**config.mk**
```make
export PLATFORM = asap7
export DESIGN_NAME = hazard_scoreboard_flat
export DESIGN_NICKNAME = d
export VERILOG_FILES = /design/src/rtl/hazard_scoreboard_if.sv /design/src/rtl/hazard_scoreboard.sv /design/src/flat_wrapper.sv
export SDC_FILE = /design/constraint.sdc
export NUM_CORES = 1
export LEC_CHECK = 0
export ABC_AREA = 1
export BUFFER_PORTS_ARGS = -buffer_cell BUFx2_ASAP7_75t_R
export CORE_ASPECT_RATIO = 1.75
export CORE_MARGIN = 1
export CORE_UTILIZATION = 65
export CORNER = BC
export CTS_CLUSTER_DIAMETER = 50
export DETAILED_ROUTE_END_ITERATION = 7
export PLACE_DENSITY_LB_ADDON = 0.3
export SYNTH_ARGS = -nofsm -noshare
export SYNTH_HDL_FRONTEND = slang
export SYNTH_SLANG_ARGS = --single-unit
```
**constraint.sdc**
```tcl
# times in ps, capacitances in fF
create_clock -name clk_i -period 800 [get_ports clk_i]
set_clock_uncertainty 5 [all_clocks]
set_input_delay 0 -clock clk_i [delete_from_list [all_inputs] [get_ports clk_i]]
set_output_delay 0 -clock clk_i [all_outputs]
set_load 2 [all_outputs]
```
**src/rtl/hazard_scoreboard_if.sv**
```systemverilog
// ---------------------------------------------------------------------------
// hazard_scoreboard_if
// Purpose : groups the ID-stage request signals and the pipeline-control
//           responses exchanged between the decode stage and the hazard
//           scoreboard.
// Signals : id_valid_i, id_rs_i/id_rs_use_i, id_rt_i/id_rt_use_i,
//           id_rd_i/id_rd_wr_i, id_lat_i, flush_i   (ID stage -> scoreboard)
//           pc_write_o, if_id_write_o, bubble_o, busy_o (scoreboard -> pipe)
// Modports: master = decode/pipeline side, slave = scoreboard.
// ---------------------------------------------------------------------------
interface hazard_scoreboard_if #(
  parameter int REG_AW = 5,
  parameter int LAT_W  = 3
);
  logic              id_valid_i;
  logic [REG_AW-1:0] id_rs_i;
  logic              id_rs_use_i;
  logic [REG_AW-1:0] id_rt_i;
  logic              id_rt_use_i;
  logic [REG_AW-1:0] id_rd_i;
  logic              id_rd_wr_i;
  logic [LAT_W-1:0]  id_lat_i;
  logic              flush_i;
  logic              pc_write_o;
  logic              if_id_write_o;
  logic              bubble_o;
  logic              busy_o;

  modport master (
    output id_valid_i, id_rs_i, id_rs_use_i, id_rt_i, id_rt_use_i,
           id_rd_i, id_rd_wr_i, id_lat_i, flush_i,
    input  pc_write_o, if_id_write_o, bubble_o, busy_o
  );

  modport slave (
    input  id_valid_i, id_rs_i, id_rs_use_i, id_rt_i, id_rt_use_i,
           id_rd_i, id_rd_wr_i, id_lat_i, flush_i,
    output pc_write_o, if_id_write_o, bubble_o, busy_o
  );
endinterface

```
**src/rtl/hazard_scoreboard.sv**
```systemverilog
// ---------------------------------------------------------------------------
// hazard_scoreboard
// Purpose : ID-stage hazard detector. Keeps a down-counter per architectural
//           register holding the cycles until its pending result becomes
//           forwardable, and stalls the ID instruction on RAW hazards and on
//           WAW ordering hazards (a younger result must not be ready before an
//           older one to the same register).
// Ports   : clk_i        rising-edge clock
//           rst_i        asynchronous active-high reset (clears all counters)
//           bus          hazard_scoreboard_if.slave (ID request / pipe control)
//           stall_cnt_o  [31:0] saturating count of stalled cycles
//                        (present only when HD_STALL_CNT_EN is defined)
// Options : `define HD_STALL_CNT_EN to add the stall_cnt_o performance counter.
// All outputs on the bus are combinational from the counters and ID inputs.
// ---------------------------------------------------------------------------
module hazard_scoreboard #(
  parameter int REG_AW  = 5,
  parameter int MAX_LAT = 4,
  parameter int LAT_W   = 3
) (
  input  logic clk_i,
  input  logic rst_i,
  hazard_scoreboard_if.slave bus
`ifdef HD_STALL_CNT_EN
  ,
  output logic [31:0] stall_cnt_o
`endif
);

  localparam int NREG = 1 << REG_AW;
  localparam logic [LAT_W-1:0] MAX_LAT_V = LAT_W'(MAX_LAT);

  logic [LAT_W-1:0] r_cnt [NREG];

  logic [LAT_W-1:0] w_lat_eff;
  logic             w_raw_rs;
  logic             w_raw_rt;
  logic             w_waw;
  logic             w_stall;
  logic             w_issue;
  logic             w_busy;
  logic             w_wr_en;

  // Clamp so a counter can never be loaded beyond the tracked range.
  assign w_lat_eff = (bus.id_lat_i > MAX_LAT_V) ? MAX_LAT_V : bus.id_lat_i;

  // Register 0 is hardwired zero and never produces a hazard.
  assign w_raw_rs = bus.id_rs_use_i && (bus.id_rs_i != '0) && (r_cnt[bus.id_rs_i] != '0);
  assign w_raw_rt = bus.id_rt_use_i && (bus.id_rt_i != '0) && (r_cnt[bus.id_rt_i] != '0);
  // An in-flight older result finishing after this one would overwrite it.
  assign w_waw    = bus.id_rd_wr_i && (bus.id_rd_i != '0) && (r_cnt[bus.id_rd_i] > w_lat_eff);

  // Flush dominates: a squashed instruction neither stalls nor issues.
  assign w_stall  = bus.id_valid_i && !bus.flush_i && (w_raw_rs || w_raw_rt || w_waw);
  assign w_issue  = bus.id_valid_i && !w_stall && !bus.flush_i;
  assign w_wr_en  = w_issue && bus.id_rd_wr_i && (bus.id_rd_i != '0);

  always_comb begin
    w_busy = 1'b0;
    for (int r = 1; r < NREG; r++) begin
      if (r_cnt[r] != '0) w_busy = 1'b1;
    end
  end

  assign bus.pc_write_o    = !w_stall;
  assign bus.if_id_write_o = !w_stall;
  assign bus.bubble_o      = w_stall || bus.flush_i;
  assign bus.busy_o        = w_busy;

  // Per-register counters: a newly issued write reloads its entry (lat 0
  // clears it); every other entry counts down and holds at zero.
  always_ff @(posedge clk_i or posedge rst_i) begin
    if (rst_i) begin
      for (int r = 0; r < NREG; r++) begin
        r_cnt[r] <= '0;
      end
    end else begin
      r_cnt[0] <= '0;
      for (int r = 1; r < NREG; r++) begin
        if (w_wr_en && (bus.id_rd_i == REG_AW'(r))) begin
          r_cnt[r] <= w_lat_eff;
        end else if (r_cnt[r] != '0) begin
          r_cnt[r] <= r_cnt[r] - 1'b1;
        end
      end
    end
  end

`ifdef HD_STALL_CNT_EN
  logic [31:0] r_stall_cnt;

  always_ff @(posedge clk_i or posedge rst_i) begin
    if (rst_i) begin
      r_stall_cnt <= '0;
    end else if (w_stall && (r_stall_cnt != 32'hFFFF_FFFF)) begin
      r_stall_cnt <= r_stall_cnt + 32'd1;
    end
  end

  assign stall_cnt_o = r_stall_cnt;
`endif

endmodule

```
**src/flat_wrapper.sv**
```systemverilog
// flat-port wrapper written by rule: the top's interface ports become plain ports
module hazard_scoreboard_flat 
#(
  parameter int REG_AW  = 5,
  parameter int MAX_LAT = 4,
  parameter int LAT_W   = 3
)
  (clk_i, rst_i, bus_id_valid_i, bus_id_rs_i, bus_id_rs_use_i, bus_id_rt_i, bus_id_rt_use_i, bus_id_rd_i, bus_id_rd_wr_i, bus_id_lat_i, bus_flush_i, bus_pc_write_o, bus_if_id_write_o, bus_bubble_o, bus_busy_o);
  hazard_scoreboard_if #(.REG_AW(REG_AW), .LAT_W(LAT_W)) bus_i ();
  input  logic clk_i;
  input  logic rst_i;
  input wire logic [$bits(bus_i.id_valid_i)-1:0] bus_id_valid_i;
  input wire logic [$bits(bus_i.id_rs_i)-1:0] bus_id_rs_i;
  input wire logic [$bits(bus_i.id_rs_use_i)-1:0] bus_id_rs_use_i;
  input wire logic [$bits(bus_i.id_rt_i)-1:0] bus_id_rt_i;
  input wire logic [$bits(bus_i.id_rt_use_i)-1:0] bus_id_rt_use_i;
  input wire logic [$bits(bus_i.id_rd_i)-1:0] bus_id_rd_i;
  input wire logic [$bits(bus_i.id_rd_wr_i)-1:0] bus_id_rd_wr_i;
  input wire logic [$bits(bus_i.id_lat_i)-1:0] bus_id_lat_i;
  input wire logic [$bits(bus_i.flush_i)-1:0] bus_flush_i;
  output wire logic [$bits(bus_i.pc_write_o)-1:0] bus_pc_write_o;
  output wire logic [$bits(bus_i.if_id_write_o)-1:0] bus_if_id_write_o;
  output wire logic [$bits(bus_i.bubble_o)-1:0] bus_bubble_o;
  output wire logic [$bits(bus_i.busy_o)-1:0] bus_busy_o;
  assign bus_i.id_valid_i = bus_id_valid_i;
  assign bus_i.id_rs_i = bus_id_rs_i;
  assign bus_i.id_rs_use_i = bus_id_rs_use_i;
  assign bus_i.id_rt_i = bus_id_rt_i;
  assign bus_i.id_rt_use_i = bus_id_rt_use_i;
  assign bus_i.id_rd_i = bus_id_rd_i;
  assign bus_i.id_rd_wr_i = bus_id_rd_wr_i;
  assign bus_i.id_lat_i = bus_id_lat_i;
  assign bus_i.flush_i = bus_flush_i;
  assign bus_pc_write_o = bus_i.pc_write_o;
  assign bus_if_id_write_o = bus_i.if_id_write_o;
  assign bus_bubble_o = bus_i.bubble_o;
  assign bus_busy_o = bus_i.busy_o;
  hazard_scoreboard #(.REG_AW(REG_AW), .MAX_LAT(MAX_LAT), .LAT_W(LAT_W)) u_core (.clk_i(clk_i), .rst_i(rst_i), .bus(bus_i));
endmodule
```
== Word level (Yosys, flattened, before mapping) ==
Cells that the tools add are included.
Storage, ports and cells
  flip-flop bits (word level): 93
  bits in latches: 0
  input port bits: 25
  bits in read-only memories: 0
  memories: 0
  logic and storage cells: 319
  RAM bits: 0
Operators by class
  div/mod/pow operators: 0
  equality and inequality tests: 31
  multiplexer cells: 103
  shift-type cells: 0
  multipliers: 0
  bitwise gates (word level): 3
  $add $sub $neg: 31
  $lt $le $gt $ge: 5
  reductions and logical operators: 115
Operator list (number)
  $mux 3: 69
  $reduce_bool 3->1: 33
  $sub 3x1->3 const B: 31
  $eq 5x5->1 const B: 16
  $reduce_bool 2->1: 31
  $bmux 3 s5: 3
  $logic_and 1x1->1: 43
  $eq 5x4->1 const B: 8
  $mux 1: 31
  $eq 5x3->1 const B: 4
  $ge 6x6->1 const B: 3
  $not 5->6: 3
  $reduce_bool 5->1: 3
  $eq 5x2->1 const B: 2
  $eq 5x1->1 const B: 1
  $gt 3x3->1: 1
  $gt 3x3->1 const B: 1
  $logic_or 1x1->1: 3
  $logic_not 1->1: 2

== Longest topological paths before layout ==
Gate-level depths: netlist (run 1).
  word-level depth: 32
  gate-level depth with buffers: 17
  gate-level depth less buffers: 15

== Least setup slack after synthesis (run 1) ==
Ideal clock, no wire load.
  kind: register -> register
  start point: reg u_core.r_cnt[45] in the netlist's numbering
  end point: reg u_core.r_cnt[87] in the netlist's numbering
  clock period less this slack: 267.6 ps
  required time: 780.1 ps
  buffers on the path: 1
  data arrival time: 247.7 ps
  cell stages (with the launch flop): 16
  slack: 532.4 ps
  cells stage by stage: DFFASRHQNx1 -> AND2x2 -> NAND2x1 -> NAND2x1 -> INVx1 -> NOR2x1 -> NAND2x1 -> AOI21x1 -> AOI21x1 -> NAND2x1 -> OAI21x1 -> INVx1 -> NAND3x2 -> BUFx4f -> OAI21x1 -> NAND2x2
On the way
  cells in the longest elaborated chain, start to end: 15
RTL lines
  start, declared: line hazard_scoreboard.sv:33  | logic [LAT_W-1:0] r_cnt [NREG];
  start signal, assigned by index: line hazard_scoreboard.sv:81  | r_cnt[r] <= w_lat_eff;
  start signal, assigned by index: line hazard_scoreboard.sv:83  | r_cnt[r] <= r_cnt[r] - 1'b1;
  branches (longest 6 deep; another with $gt 3x3->1)
  $logic_or 1x1->1 (*): line hazard_scoreboard.sv:54  | assign w_stall = bus.id_valid_i && !bus.flush_i && (w_raw_rs || w_raw_rt || w_waw);
  $logic_and 1x1->1 (*): line hazard_scoreboard.sv:54
  $logic_not 1->1 (*): line hazard_scoreboard.sv:55  | assign w_issue = bus.id_valid_i && !w_stall && !bus.flush_i;
  $logic_and 1x1->1 (*) (2 in a row): line hazard_scoreboard.sv:55
  $logic_and 1x1->1 (*) (2 in a row): line hazard_scoreboard.sv:56  | assign w_wr_en = w_issue && bus.id_rd_wr_i && (bus.id_rd_i != '0);
  $logic_and 1x1->1 (*): line hazard_scoreboard.sv:80  | if (w_wr_en && (bus.id_rd_i == REG_AW'(r))) begin
  $mux 3 / $reduce_bool 2->1 (equally long branches)
Mark *: on every way between the ends. The select of a mux whose other input is x is not followed.
A chain may end at the register's enable or synchronous reset.

== Worst setup path in the final report (run 1) ==
  start point: in bus_id_rd_i[0]
  end point: reg u_core.r_cnt[48] in the netlist's numbering
On the way
  cells in the longest elaborated chain, start to end: 15
RTL lines
  start, declared: line flat_wrapper.sv:17  | input wire logic [$bits(bus_i.id_rd_i)-1:0] bus_id_rd_i;
  $not 5->6 (implied by the code): line hazard_scoreboard.sv:51  | assign w_waw = bus.id_rd_wr_i && (bus.id_rd_i != '0) && (r_cnt[bus.id_rd_i] > w_lat_eff);
  $bmux 3 s5: line hazard_scoreboard.sv:51
  $mux 3 (implied by the code) (2 in a row): line hazard_scoreboard.sv:51
  $gt 3x3->1: line hazard_scoreboard.sv:51
  $logic_and 1x1->1: line hazard_scoreboard.sv:51
  $logic_or 1x1->1: line hazard_scoreboard.sv:54
  $logic_and 1x1->1: line hazard_scoreboard.sv:54
  $logic_not 1->1: line hazard_scoreboard.sv:55
  $logic_and 1x1->1 (2 in a row): line hazard_scoreboard.sv:55
  $logic_and 1x1->1 (2 in a row): line hazard_scoreboard.sv:56
  $logic_and 1x1->1 (*): line hazard_scoreboard.sv:80
  $mux 3 / $reduce_bool 2->1 (equally long branches)
Every way passes the cells marked *; elsewhere a longest branch is shown, timed or not. The select of a mux whose other input is x is not followed.

==> results.md, run 1 <==
* Count leader, synth: INVx1
* Via density at about 7.2
* Detail Route Antenna Nets at 0
* DP HPWL at between 2000 and 2500 um
* Diode count at 0
* DIE AREA at between 200 and 300 um^2
* Synth Flop Type: DFFASRHQNx1
* Synth-to-Final Area Change at 5.22%
* Req. time, crit path at 839 ps
* Fmax at ~1900 MHz
* First-pass GRT wire length at a little under 5000 um
* H-tree depth at 3
* Clk Latency, worst-skew pair at about 50 ps
* Avg WL per Cell at between 2 and 2.5 um
* # setup viols final at 0
* Drt first pass iters at 4
* Die X at 13.1 um
* Setup TNS at 0 ps
* Longest Clk Path Bufs at 2
* All-Layer GR Usage at between 10% and 20%
* Drt total wl at 3160 um
* M2 wire length at around 940 um
* Max Cap Violations at 0
* Gpl congestion at 0.652
* Final Max Tran Viols at 0
* Initial Util at roughly two thirds
* CP Max Fanout at 60
* DRT iter0 DRCs at about 210
* Worst Path Arrival at 560 ps
* DRC viols at 0
* Share of the synthesized area in the top cell type at around 25%
* Grt total ovfl at 0
* P_leak at about 0.079 uW
* PD cells at 3170 nW/um^2
* Largest regs: u_core.r_cnt (93)
* Port Buffers at 28
* DR WL M4 at roughly 340 um
* CP Capture Type: register
* Ys async rst share at between 90% and 100%
* CTS tree: built
* Clock slew at reported path FFs at a little under 20 ps
* Syn Area/Cell at 0.117 um^2
* Critical path, cell by cell: BUFx2, INVx5, NOR2x2, NAND2x1, OAI21x1, NOR2x1, NAND2x1, OAI21x1, NOR2x1, NAND2x1, AOI21x1, NOR3x2, BUFx6f, NAND3x1, NAND2x1
* Max layer used: M7
* Period utilization at around two thirds
* Total CTS buffers at 9
* Critical-path top delay cell: BUFx2
* Worst hold margin at around 5.8 ps
* Setup bufs post-CTS at 0
* PostCTS Resize Cnt at 0
* Vias in the first global route at ~9.4k
* Core box area at between 200 and 250 um^2
* Final Hold Fails at 0
* Post-Synthesis Cells at ~1.2k
* Ports at 29
* Largest area contributor in the netlist: DFFASRHQNx1
* Die Y at approximately 21 um
* CP Launch Type: input pin
* Largest register FFs at between 90 and 100
* Minimum clock period at around 520 ps
* Hold/Removal Path Class: in2async
* Fin area at ~150 um^2
* Nets at approximately 1.3k
* Worst VDD drop at 0.00167 V
* Crit Path Category: in2reg
* Area contributors post-synth: DFFASRHQNx1 25%, OAI21x1 13%, NAND2x1 10%
* Largest net degree at the start of global routing at between 60 and 70
* Placed Area at approximately 140 um^2
* Outcome: finished clean
* Unique masters post-synth at 32
* Yosys warning count at 1
* Yosys reg bits at 93
* Fraction of layout cells with a size suffix above 1 at 11.3%
* Row cnt at between 70 and 80
* Clock sinks at 93
* Via count at ~10k
* Mapped cell area at ~140 um^2
* Register area share after synthesis at roughly a quarter
* Root Buffer: BUFx4
* Synth cell count leaders: 202 x INVx1, 166 x NAND2x1, 158 x OAI21x1
* RSZ-0062 raised after global routing: false
* Slew HR at between 10% and 20%
* Least-Margin Pin Slew at 272 ps
* Cell repeated most along the worst path: NAND2x1
* Cts hold-fix bufs at 6
* Biggest register: u_core.r_cnt
* CP peak stage delay at 78 ps
* M3 wire length at around 1800 um
## where the power goes
group	internal, uW	switching (uW)
registers	122	18.9
logic	70.2	137
clock network	56.3	61.0
total	248	217
## layer usage
metal,global-route usage [%],vias to the layer above
M1,-,3893
M2,30.0,5679
M4,2.28,46
M6,0.0236,2
M7,0.221,-
M3,32.5,669
M5,3.20,2
## cells by family (layout without fill, tap and decap cells)
kind of cell / Yosys count / after routing / share of synthesized area [%]
DFF: 93 / 93 / 25.2
AOI/OAI and AO/OA: 312 / 312 / 25.9
other: 1 / 93 / 0.0313
buffers and inverters: 265 / 261 / 10.8
and+or+nand+nor: 522 / 522 / 38.0
## metrics by stage
step	setup slack [ps]	util (%)	std cells	total power (uW)
2_1_floorplan	532	-	1285	326
3_3_place_gp	293	68.5	1402	347
3_5_place_dp	282	68.5	1402	348
4_1_cts	334	69.6	1423	465
5_1_grt	290	69.6	1423	480
6_report	279	69.6	1423	466
## cell usage in the layout, fill, tap and decap left out, types with 4 or more instances in the layout
| cell type | instances |
|---|---|
| INVx1 | 201 |
| NAND2x1 | 166 |
| OAI21x1 | 158 |
| NOR2x1 | 152 |
| DFFASRHQNx1 | 93 |
| TIEHIx1 | 93 |
| NAND3x1 | 68 |
| AOI21x1 | 61 |
| AND3x1 | 57 |
| AO21x1 | 35 |
| AND2x2 | 35 |
| BUFx2 | 34 |
| NAND2x2 | 23 |
| AOI22x1 | 20 |
| OA21x2 | 19 |
| OAI22x1 | 13 |
| BUFx4 | 9 |
| AND4x1 | 5 |
| NOR2x2 | 5 |
| NOR3x1 | 5 |
| AND5x1 | 4 |
| INVx2 | 4 |
| AO22x1 | 4 |
## worst paths after layout
kind	from	end	slack [ps]	cells after the start
max	bus_id_rd_i[0]	u_core.r_cnt[48]$_DFFE_PP0P_	279	15
min	rst_i	u_core.r_cnt[31]$_DFFE_PP0P_	6	7
max reg2reg	u_core.r_cnt[33]$_DFFE_PP0P_	u_core.r_cnt[48]$_DFFE_PP0P_	355	12
min reg2reg	u_core.r_cnt[17]$_DFFE_PP0P_	u_core.r_cnt[17]$_DFFE_PP0P_	47	3
max in group asynchronous	rst_i	u_core.r_cnt[33]$_DFFE_PP0P_	690	8
min in group clk_i	bus_id_lat_i[2]	u_core.r_cnt[29]$_DFFE_PP0P_	15	4
## layout make-up
class,count,area [um^2]
multi-input cells,834,89.4
clock inverters,2,0.160
flip-flops and latches,93,35.3
tie cells,93,4.07
fillers,1270,64.2
inverters,208,9.30
clock buffers,13,1.74
well taps,142,4.14
repair buffers,38,2.89
## critical path: cells and delay by family
kind	cells	cell delay [ps]
AND/OR/NAND/NOR	9	224
AO/OA/AOI/OAI	3	42
buffers and inverters	3	179
No activity file was read; power rests on OpenSTA's default activity.
==> run 2, diff against run 1 <==
- CORE_UTILIZATION: 65 -> 64
- clock period: 800 -> 520 ps (I/O delays scaled with it)
==> run 2 against run 1 <==
Effect of this change:
- worst setup slack lost 140 ps
- sequential power up 53%
- flip-flop and latch count is the same
- critical path depth decreased by 2
- combinational power increased by 54%
- die area increased by 1.4%
- register-to-register slack got worse by 210 ps
- critical path type is now reg2reg
==> results.md, run 2 (synthesis gave the netlist of run 1 again) <==
* Outcome: finished clean (unchanged)
* RSZ-0062 raised after global routing: false (unchanged)
* Synth-to-Final Area Change at 5.65% (was 5.22%)
* All-Layer GR Usage at 13.8% (was 14.2%)
* # fillers at 1276 (was 1270)
* Longest Clk Path Bufs at 2 (unchanged)
* DRT iter0 DRCs at 170 (was 211)
* Final Util at 68.2% (was 69.6%)
* CP peak stage delay at 58 ps (was 78 ps)
* Placed Area at 145 um^2 (about the same)
* Drt total wl at 3170 um (was 3160 um)
* Total CTS buffers at 9 (unchanged)
* Critical path, cell by cell: AND2x2, NAND2x1, INVx1, OAI22x1, NOR3x1, OAI21x1, OAI21x1, OAI21x1, INVx1, NAND3x2, BUFx6f, OAI21x1, NAND2x2 (was BUFx2, INVx5, NOR2x2, NAND2x1, OAI21x1, NOR2x1, NAND2x1, OAI21x1, NOR2x1, NAND2x1, AOI21x1, NOR3x2, BUFx6f, NAND3x1, NAND2x1)
* CTS tree: built (unchanged)
* Vias in the first global route at 9400 (was 9439)
* Slew HR at 49.5% (was 15.0%)
* Worst VDD drop at 0.00274 V (was 0.00167 V)
* Largest net degree at the start of global routing at 54 (was 61)
* Critical-path top delay cell: DFFASRHQNx1 (was BUFx2)
* Via density at 7.22 (was 7.23)
* Final Hold Fails at 0 (unchanged)
* Grt total ovfl at 0 (unchanged)
* Least-Margin Pin Slew at 162 ps (was 272 ps)
* DIE AREA at 284 um^2 (was 280 um^2)
* Leading cell types in the layout, fill and taps excluded: 201 x INVx1, 166 x NAND2x1, 158 x OAI21x1 (unchanged)
* Total Power at 701 uW (was 466 uW)
* Fraction of layout cells with a size suffix above 1 at 11.9% (was 11.3%)
* Initial Util at 64.6% (was 66.1%)
* # setup viols final at 0 (unchanged)
* Clock sinks at 93 (unchanged)
* Clk Latency, worst-skew pair at 52 ps (was 51 ps)
* CP Capture Type: register (unchanged)
* Port Buffers at 28 (unchanged)
* CP Max Fanout at 40 (was 60)
* Cell repeated most along the worst path: OAI21x1 (was NAND2x1)
* Die X at 13.2 um (was 13.1 um)
* Minimum clock period at between 300 and 400 ps
* Dpl cells at 1411 (was 1402)
* Hold/Removal Path Class: in2async (unchanged)
* Setup bufs post-CTS at 0 (unchanged)
* PD cells at 4750 nW/um^2 (was 3170 nW/um^2)
* Commonest non-fill, non-tap cell in the layout: INVx1 (unchanged)
* Drt first pass iters at 4 (unchanged)
* Setup TNS at 0 ps (unchanged)
* Ports at 29 (unchanged)
* Max Cap Violations at 0 (unchanged)
* Req. time, crit path at 554 ps (was 839 ps)
* Final Max Tran Viols at 0 (unchanged)
* P_leak at 0.0794 uW (was 0.0789 uW)
* DP HPWL at 2430 um (was 2350 um)
* Fin area at 148 um^2 (was 147 um^2)
* Nets at 1310 (was 1302)
* First-pass GRT wire length at 4870 um (was 4910 um)
* Core box area at 216 um^2 (was 211 um^2)
* Largest register FFs at 93 (unchanged)
* Largest regs: u_core.r_cnt (93) (unchanged)
* Diode count at 0 (unchanged)
* Row cnt at 72 (was 71)
* DRC viols at 0 (unchanged)
* Gpl congestion at 0.651 (was 0.652)
* Fmax at 2650 MHz
* Avg WL per Cell at 2.21 um (was 2.22 um)
* Worst Path Arrival at 411 ps (was 560 ps)
* CP Launch Type: register (was input pin)
* Finished Layout Cells at 1433 (was 1423)
* Root Buffer: BUFx4 (unchanged)
* Detail Route Antenna Nets at 0 (unchanged)
* Via count at 10.3k (about the same)
* Biggest register: u_core.r_cnt (unchanged)
* Clock slew at reported path FFs at 21 ps (was 20 ps)
* Crit Path Category: reg2reg (was in2reg)
* H-tree depth at 3 (unchanged)
* Die Y at 21.5 um (was 21.4 um)
* Period utilization at about 72%
[run 2: final timing paths]
path                                                    from                      endpoint  slack [ps]  cells past startpoint
min in group clk_i                           bus_id_lat_i[2]  u_core.r_cnt[62]$_DFFE_PP0P_           9                      4
worst max-delay path            u_core.r_cnt[33]$_DFFE_PP0P_  u_core.r_cnt[79]$_DFFE_PP0P_         143                     13
worst max register to register  u_core.r_cnt[33]$_DFFE_PP0P_  u_core.r_cnt[79]$_DFFE_PP0P_         143                     13
worst min-delay path                                   rst_i  u_core.r_cnt[14]$_DFFE_PP0P_           7                      6
max in group asynchronous                              rst_i  u_core.r_cnt[88]$_DFFE_PP0P_         408                      7
worst min register to register  u_core.r_cnt[17]$_DFFE_PP0P_  u_core.r_cnt[17]$_DFFE_PP0P_          47                      3
[run 2: stage by stage]
step,hold slack (ps),setup WS (ps)
3_3_place_gp,21.8,127
3_5_place_dp,22.0,120
5_1_grt,6.77,137
4_1_cts,7.18,160
2_1_floorplan,8.52,252
6_report,6.54,143
[run 2: where the power goes]
part	leakage [uW]	internal, uW	switching, uW
registers	0.00934	187	29.1
clock network	0.00127	68.6	95.8
logic	0.0688	109	212
total	0.0794	365	336
[run 2: worst max-delay path, delay by kind of cell, from the launching register on]
| family | cells | cell delay [ps] |
|---|---|---|
| AOI/OAI and AO/OA | 5 | 73 |
| buffers and inverters | 3 | 73 |
| DFF | 1 | 58 |
| and+or+nand+nor | 5 | 119 |
[run 2: final cells by class]
cell class	instances	area, um^2	share of cell area [%]
multi-input cells	834	89.4	60.6
tie cells	93	4.07	2.76
well taps	144	4.20	2.85
clock buffers	12	1.40	0.949
clock inverters	3	0.233	0.158
repair buffers	46	3.69	2.50
flip-flops and latches	93	35.3	23.9
inverters	208	9.30	6.30
[run 2: routing by layer]
metal  global-route usage [%]  up-vias  wire length (um)
M1                          -     3909                 -
M2                       27.4     5699               955
M3                       33.0      670              1840
M4                       2.19       71               290
M5                       3.64        0                86
M6                          0        0                 0
M7                          0        -                 0
[run 2: repair_timing]
item,4_1_cts,5_1_grt
endpoints found under the hold margin,45,0
hold buffers,7,0
resized for setup,0,0
==> run 3, diff against run 2 <==
- ABC_AREA: 1 -> 0
- CORE_UTILIZATION: 64 -> 63
- clock period: 520 -> 360 ps (I/O delays scaled with it)
==> run 3 against run 2 <==
Effect of this change:
- synthesized area fell by 20%
- global-route usage increased by 1.3 points
- design area shrank 18%
- worst setup slack got worse by 140 ps
- sequential share of layout area rose by 5.1 points
- synthesized cell count is 22% lower
- clock power rose by 43%
- flip-flop and latch count stayed put
- first-iteration DRC count is 95% higher
- critical endpoint is now bus_pc_write_o
==> results.md, run 3 <==
* Largest register FFs at 93 (unchanged)
* H-tree depth at 3 (unchanged)
* All-Layer GR Usage at 15.1% (was 13.8%)
* CP Max Fanout at 41 (was 40)
* Fin area at 122 um^2 (was 148 um^2)
* CP Launch Type: register (unchanged)
* Vias in the first global route at 8551 (was 9400)
* Final Max Tran Viols at 0 (unchanged)
* P_leak at 0.0685 uW (was 0.0794 uW)
* DRC viols at 0 (unchanged)
* Root Buffer: BUFx4 (unchanged)
* Row cnt at 64 (was 72)
* Leading cell types in the layout, fill and taps excluded: 97 x OR3x1, 97 x INVx1, 93 x DFFASRHQNx1, 93 x TIEHIx1, 76 x AO21x1 (was 201 x INVx1, 166 x NAND2x1, 158 x OAI21x1)
* Post-Synthesis Cells at 929 (was 1193)
* Nets at 1066 (was 1310)
* Via density at 8.10 (was 7.22)
* Req. time, crit path at 355 ps (was 554 ps)
* Core box area at 173 um^2 (was 216 um^2)
* Clock sinks at 93 (unchanged)
* Drt first pass iters at 6 (was 4)
* Crit Path Category: reg2out (was reg2reg)
* Largest area contributor in the netlist: DFFASRHQNx1 (unchanged)
* First-pass GRT wire length at 4440 um (was 4870 um)
* Gpl congestion at 0.662 (was 0.651)
* Port Buffers at 28 (unchanged)
* Die Y at 19.6 um (was 21.5 um)
* Syn Area/Cell at 0.120 um^2 (was 0.117 um^2)
* Ports at 29 (unchanged)
* Longest Clk Path Bufs at 2 (unchanged)
* Die X at 12.1 um (was 13.2 um)
* Count leader, synth: INVx1 (unchanged)
* Worst VDD drop at 0.00316 V (was 0.00274 V)
* Final Hold Fails at 0 (unchanged)
* Hold/Removal Path Class: in2reg (was in2async)
* Minimum clock period at between 300 and 400 ps
* Period utilization at between 90% and 100%
* Fraction of layout cells with a size suffix above 1 at 26.0% (was 11.9%)
* Finished Layout Cells at 1174 (was 1433)
* Fmax at between 2000 and 3000 MHz
* Biggest register: u_core.r_cnt (unchanged)
* Yosys reg bits at 93 (unchanged)
* M3 wire length at 1610 um (was 1840 um)
* Setup TNS at 0 ps (unchanged)
* Avg WL per Cell at 2.53 um (was 2.21 um)
* Synth-to-Final Area Change at 9.02% (was 5.65%)
* RSZ-0062 raised after global routing: false (unchanged)
* DR WL M4 at 405 um (was 290 um)
* Diode count at 0 (unchanged)
* Unique masters post-synth at 39 (was 32)
* Detail Route Antenna Nets at 0 (unchanged)
* Slew HR at 62.4% (was 49.5%)
* Max Cap Violations at 0 (unchanged)
* Least-Margin Pin Slew at 120 ps (was 162 ps)
* Placed Area at 119 um^2 (was 145 um^2)
* M2 wire length at 754 um (was 955 um)
* Mapped cell area at 112 um^2 (was 140 um^2)
* Initial Util at 64.7% (was 64.6%)
* Ys async rst share at 100% (unchanged)
* DP HPWL at 2170 um (was 2430 um)
* # setup viols final at 0 (unchanged)
* DRT iter0 DRCs at 331 (was 170)
* Share of the synthesized area in the top cell type at 31.6% (was 25.2%)
* Worst Path Arrival at 351 ps (was 411 ps)
* Final Util at 70.5% (was 68.2%)
* Synth cell count leaders: 98 x INVx1, 97 x OR3x1, 93 x DFFASRHQNx1 (was 202 x INVx1, 166 x NAND2x1, 158 x OAI21x1)
* Clk Latency, worst-skew pair at 51 ps (was 52 ps)
* Grt total ovfl at 0 (unchanged)
* PD cells at 7390 nW/um^2 (was 4750 nW/um^2)
* Largest regs: u_core.r_cnt (93) (unchanged)
* Setup ws final at 4.40 ps (was 143 ps)
* Yosys warning count at 1 (unchanged)
* Total CTS buffers at 9 (unchanged)
* Drt total wl at 2970 um (was 3170 um)
* Post-place setup slack at 25.6 ps (was 120 ps)
* Via count at 9504 (was 10.3k)
* CTS tree: built (unchanged)
* CP Capture Type: primary output (was register)
* Clock slew at reported path FFs at 22 ps (was 21 ps)
* Largest net degree at the start of global routing at 54 (unchanged)
* Dpl cells at 1141 (was 1411)
* Area contributors post-synth: DFFASRHQNx1 32%, OR3x1 7.6%, AO21x1 6.0% (was DFFASRHQNx1 25%, OAI21x1 13%, NAND2x1 10%)
* DIE AREA at 237 um^2 (was 284 um^2)
* Register area share after synthesis at 31.6% (was 25.2%)
* Outcome: finished clean (unchanged)
* Synth Flop Type: DFFASRHQNx1 (unchanged)
run 3: cell count changes in the layout (fill, tap and decap cells not counted), moves of 49 or more:
| cell | before | now |
|---|---|---|
| NAND3x1 | 68 | 1 |
| INVx1 | 201 | 97 |
| OAI21x1 | 158 | 46 |
| NOR2x1 | 152 | 56 |
| NAND2x1 | 166 | 64 |
| OR3x1 | 0 | 97 |
| AOI21x1 | 61 | 12 |
run 3: logic make-up (layout without fill, tap and decap cells):
logic type                 Yosys count  after routing  synth area share (%)
other                                1             93                0.0392
buffers and inverters              161            186                  8.61
and+or+nand+nor                    394            394                  32.2
DFF                                 93             93                  31.6
AOI/OAI and AO/OA                  279            279                  27.5
adders and majority gates            1              1                 0.118
run 3: area by class of cell:
type                    count  area (um^2)
multi-input cells         674         66.7
fillers                   962         50.9
flip-flops and latches     93         35.3
repair buffers             71         5.88
inverters                  99         4.36
tie cells                  93         4.07
well taps                 128         3.73
clock buffers              11         1.27
clock inverters             5        0.408
run 3: per-layer routing:
layer | track usage (%) | share of wire (%) | up-vias
M7 | 0 | 0 | -
M6 | 0 | 0 | 0
M5 | 7.54 | 6.8 | 0
M4 | 2.58 | 14 | 119
M3 | 34.5 | 54 | 886
M2 | 28.2 | 25 | 5067
M1 | - | - | 3432
run 3: what timing repair did:
action                                  4_1_cts  5_1_grt
endpoints found under the setup margin        0        2
resized for setup                             0        1
endpoints found under the hold margin        70        0
hold buffers                                 15        0
setup buffers                                 0        2
run 3: critical path, stage by stage (launching register included):
cell and delay (ps):
DFFASRHQNx1 61, NAND2x1 8, OA211x2 29, OR3x1 21, AO33x2 30, OR3x1 20, OA211x2 26, AO21x2 22
BUFx10 22, AND3x1 22, INVx1 8, BUFx2 15
run 3: where the power goes:
group          switching, uW  total, uW  internal (uW)
combinational            217        381            164
clock                    141        234           92.9
sequential              31.2        285            253
run 3: metrics by stage:
| stage | total power, uW | hold slack [ps] |
|---|---|---|
| 5_1_grt | 921 | 5.19 |
| 2_1_floorplan | 609 | 7.04 |
| 3_3_place_gp | 659 | 25.0 |
| 4_1_cts | 891 | 3.50 |
| 3_5_place_dp | 661 | 26.3 |
| 6_report | 899 | 7.63 |
run 3: final timing paths:
path	start	to	depth (start not counted)	slack (ps)
max in group asynchronous	rst_i	u_core.r_cnt[24]$_DFFE_PP0P_	7	256
min in group asynchronous	rst_i	u_core.r_cnt[44]$_DFFE_PP0P_	6	10
max	u_core.r_cnt[38]$_DFFE_PP0P_	bus_pc_write_o	11	4
min	bus_id_rd_i[3]	u_core.r_cnt[5]$_DFFE_PP0P_	4	8
min reg2reg	u_core.r_cnt[53]$_DFFE_PP0P_	u_core.r_cnt[53]$_DFFE_PP0P_	2	49
max reg2reg	u_core.r_cnt[38]$_DFFE_PP0P_	u_core.r_cnt[70]$_DFFE_PP0P_	11	7
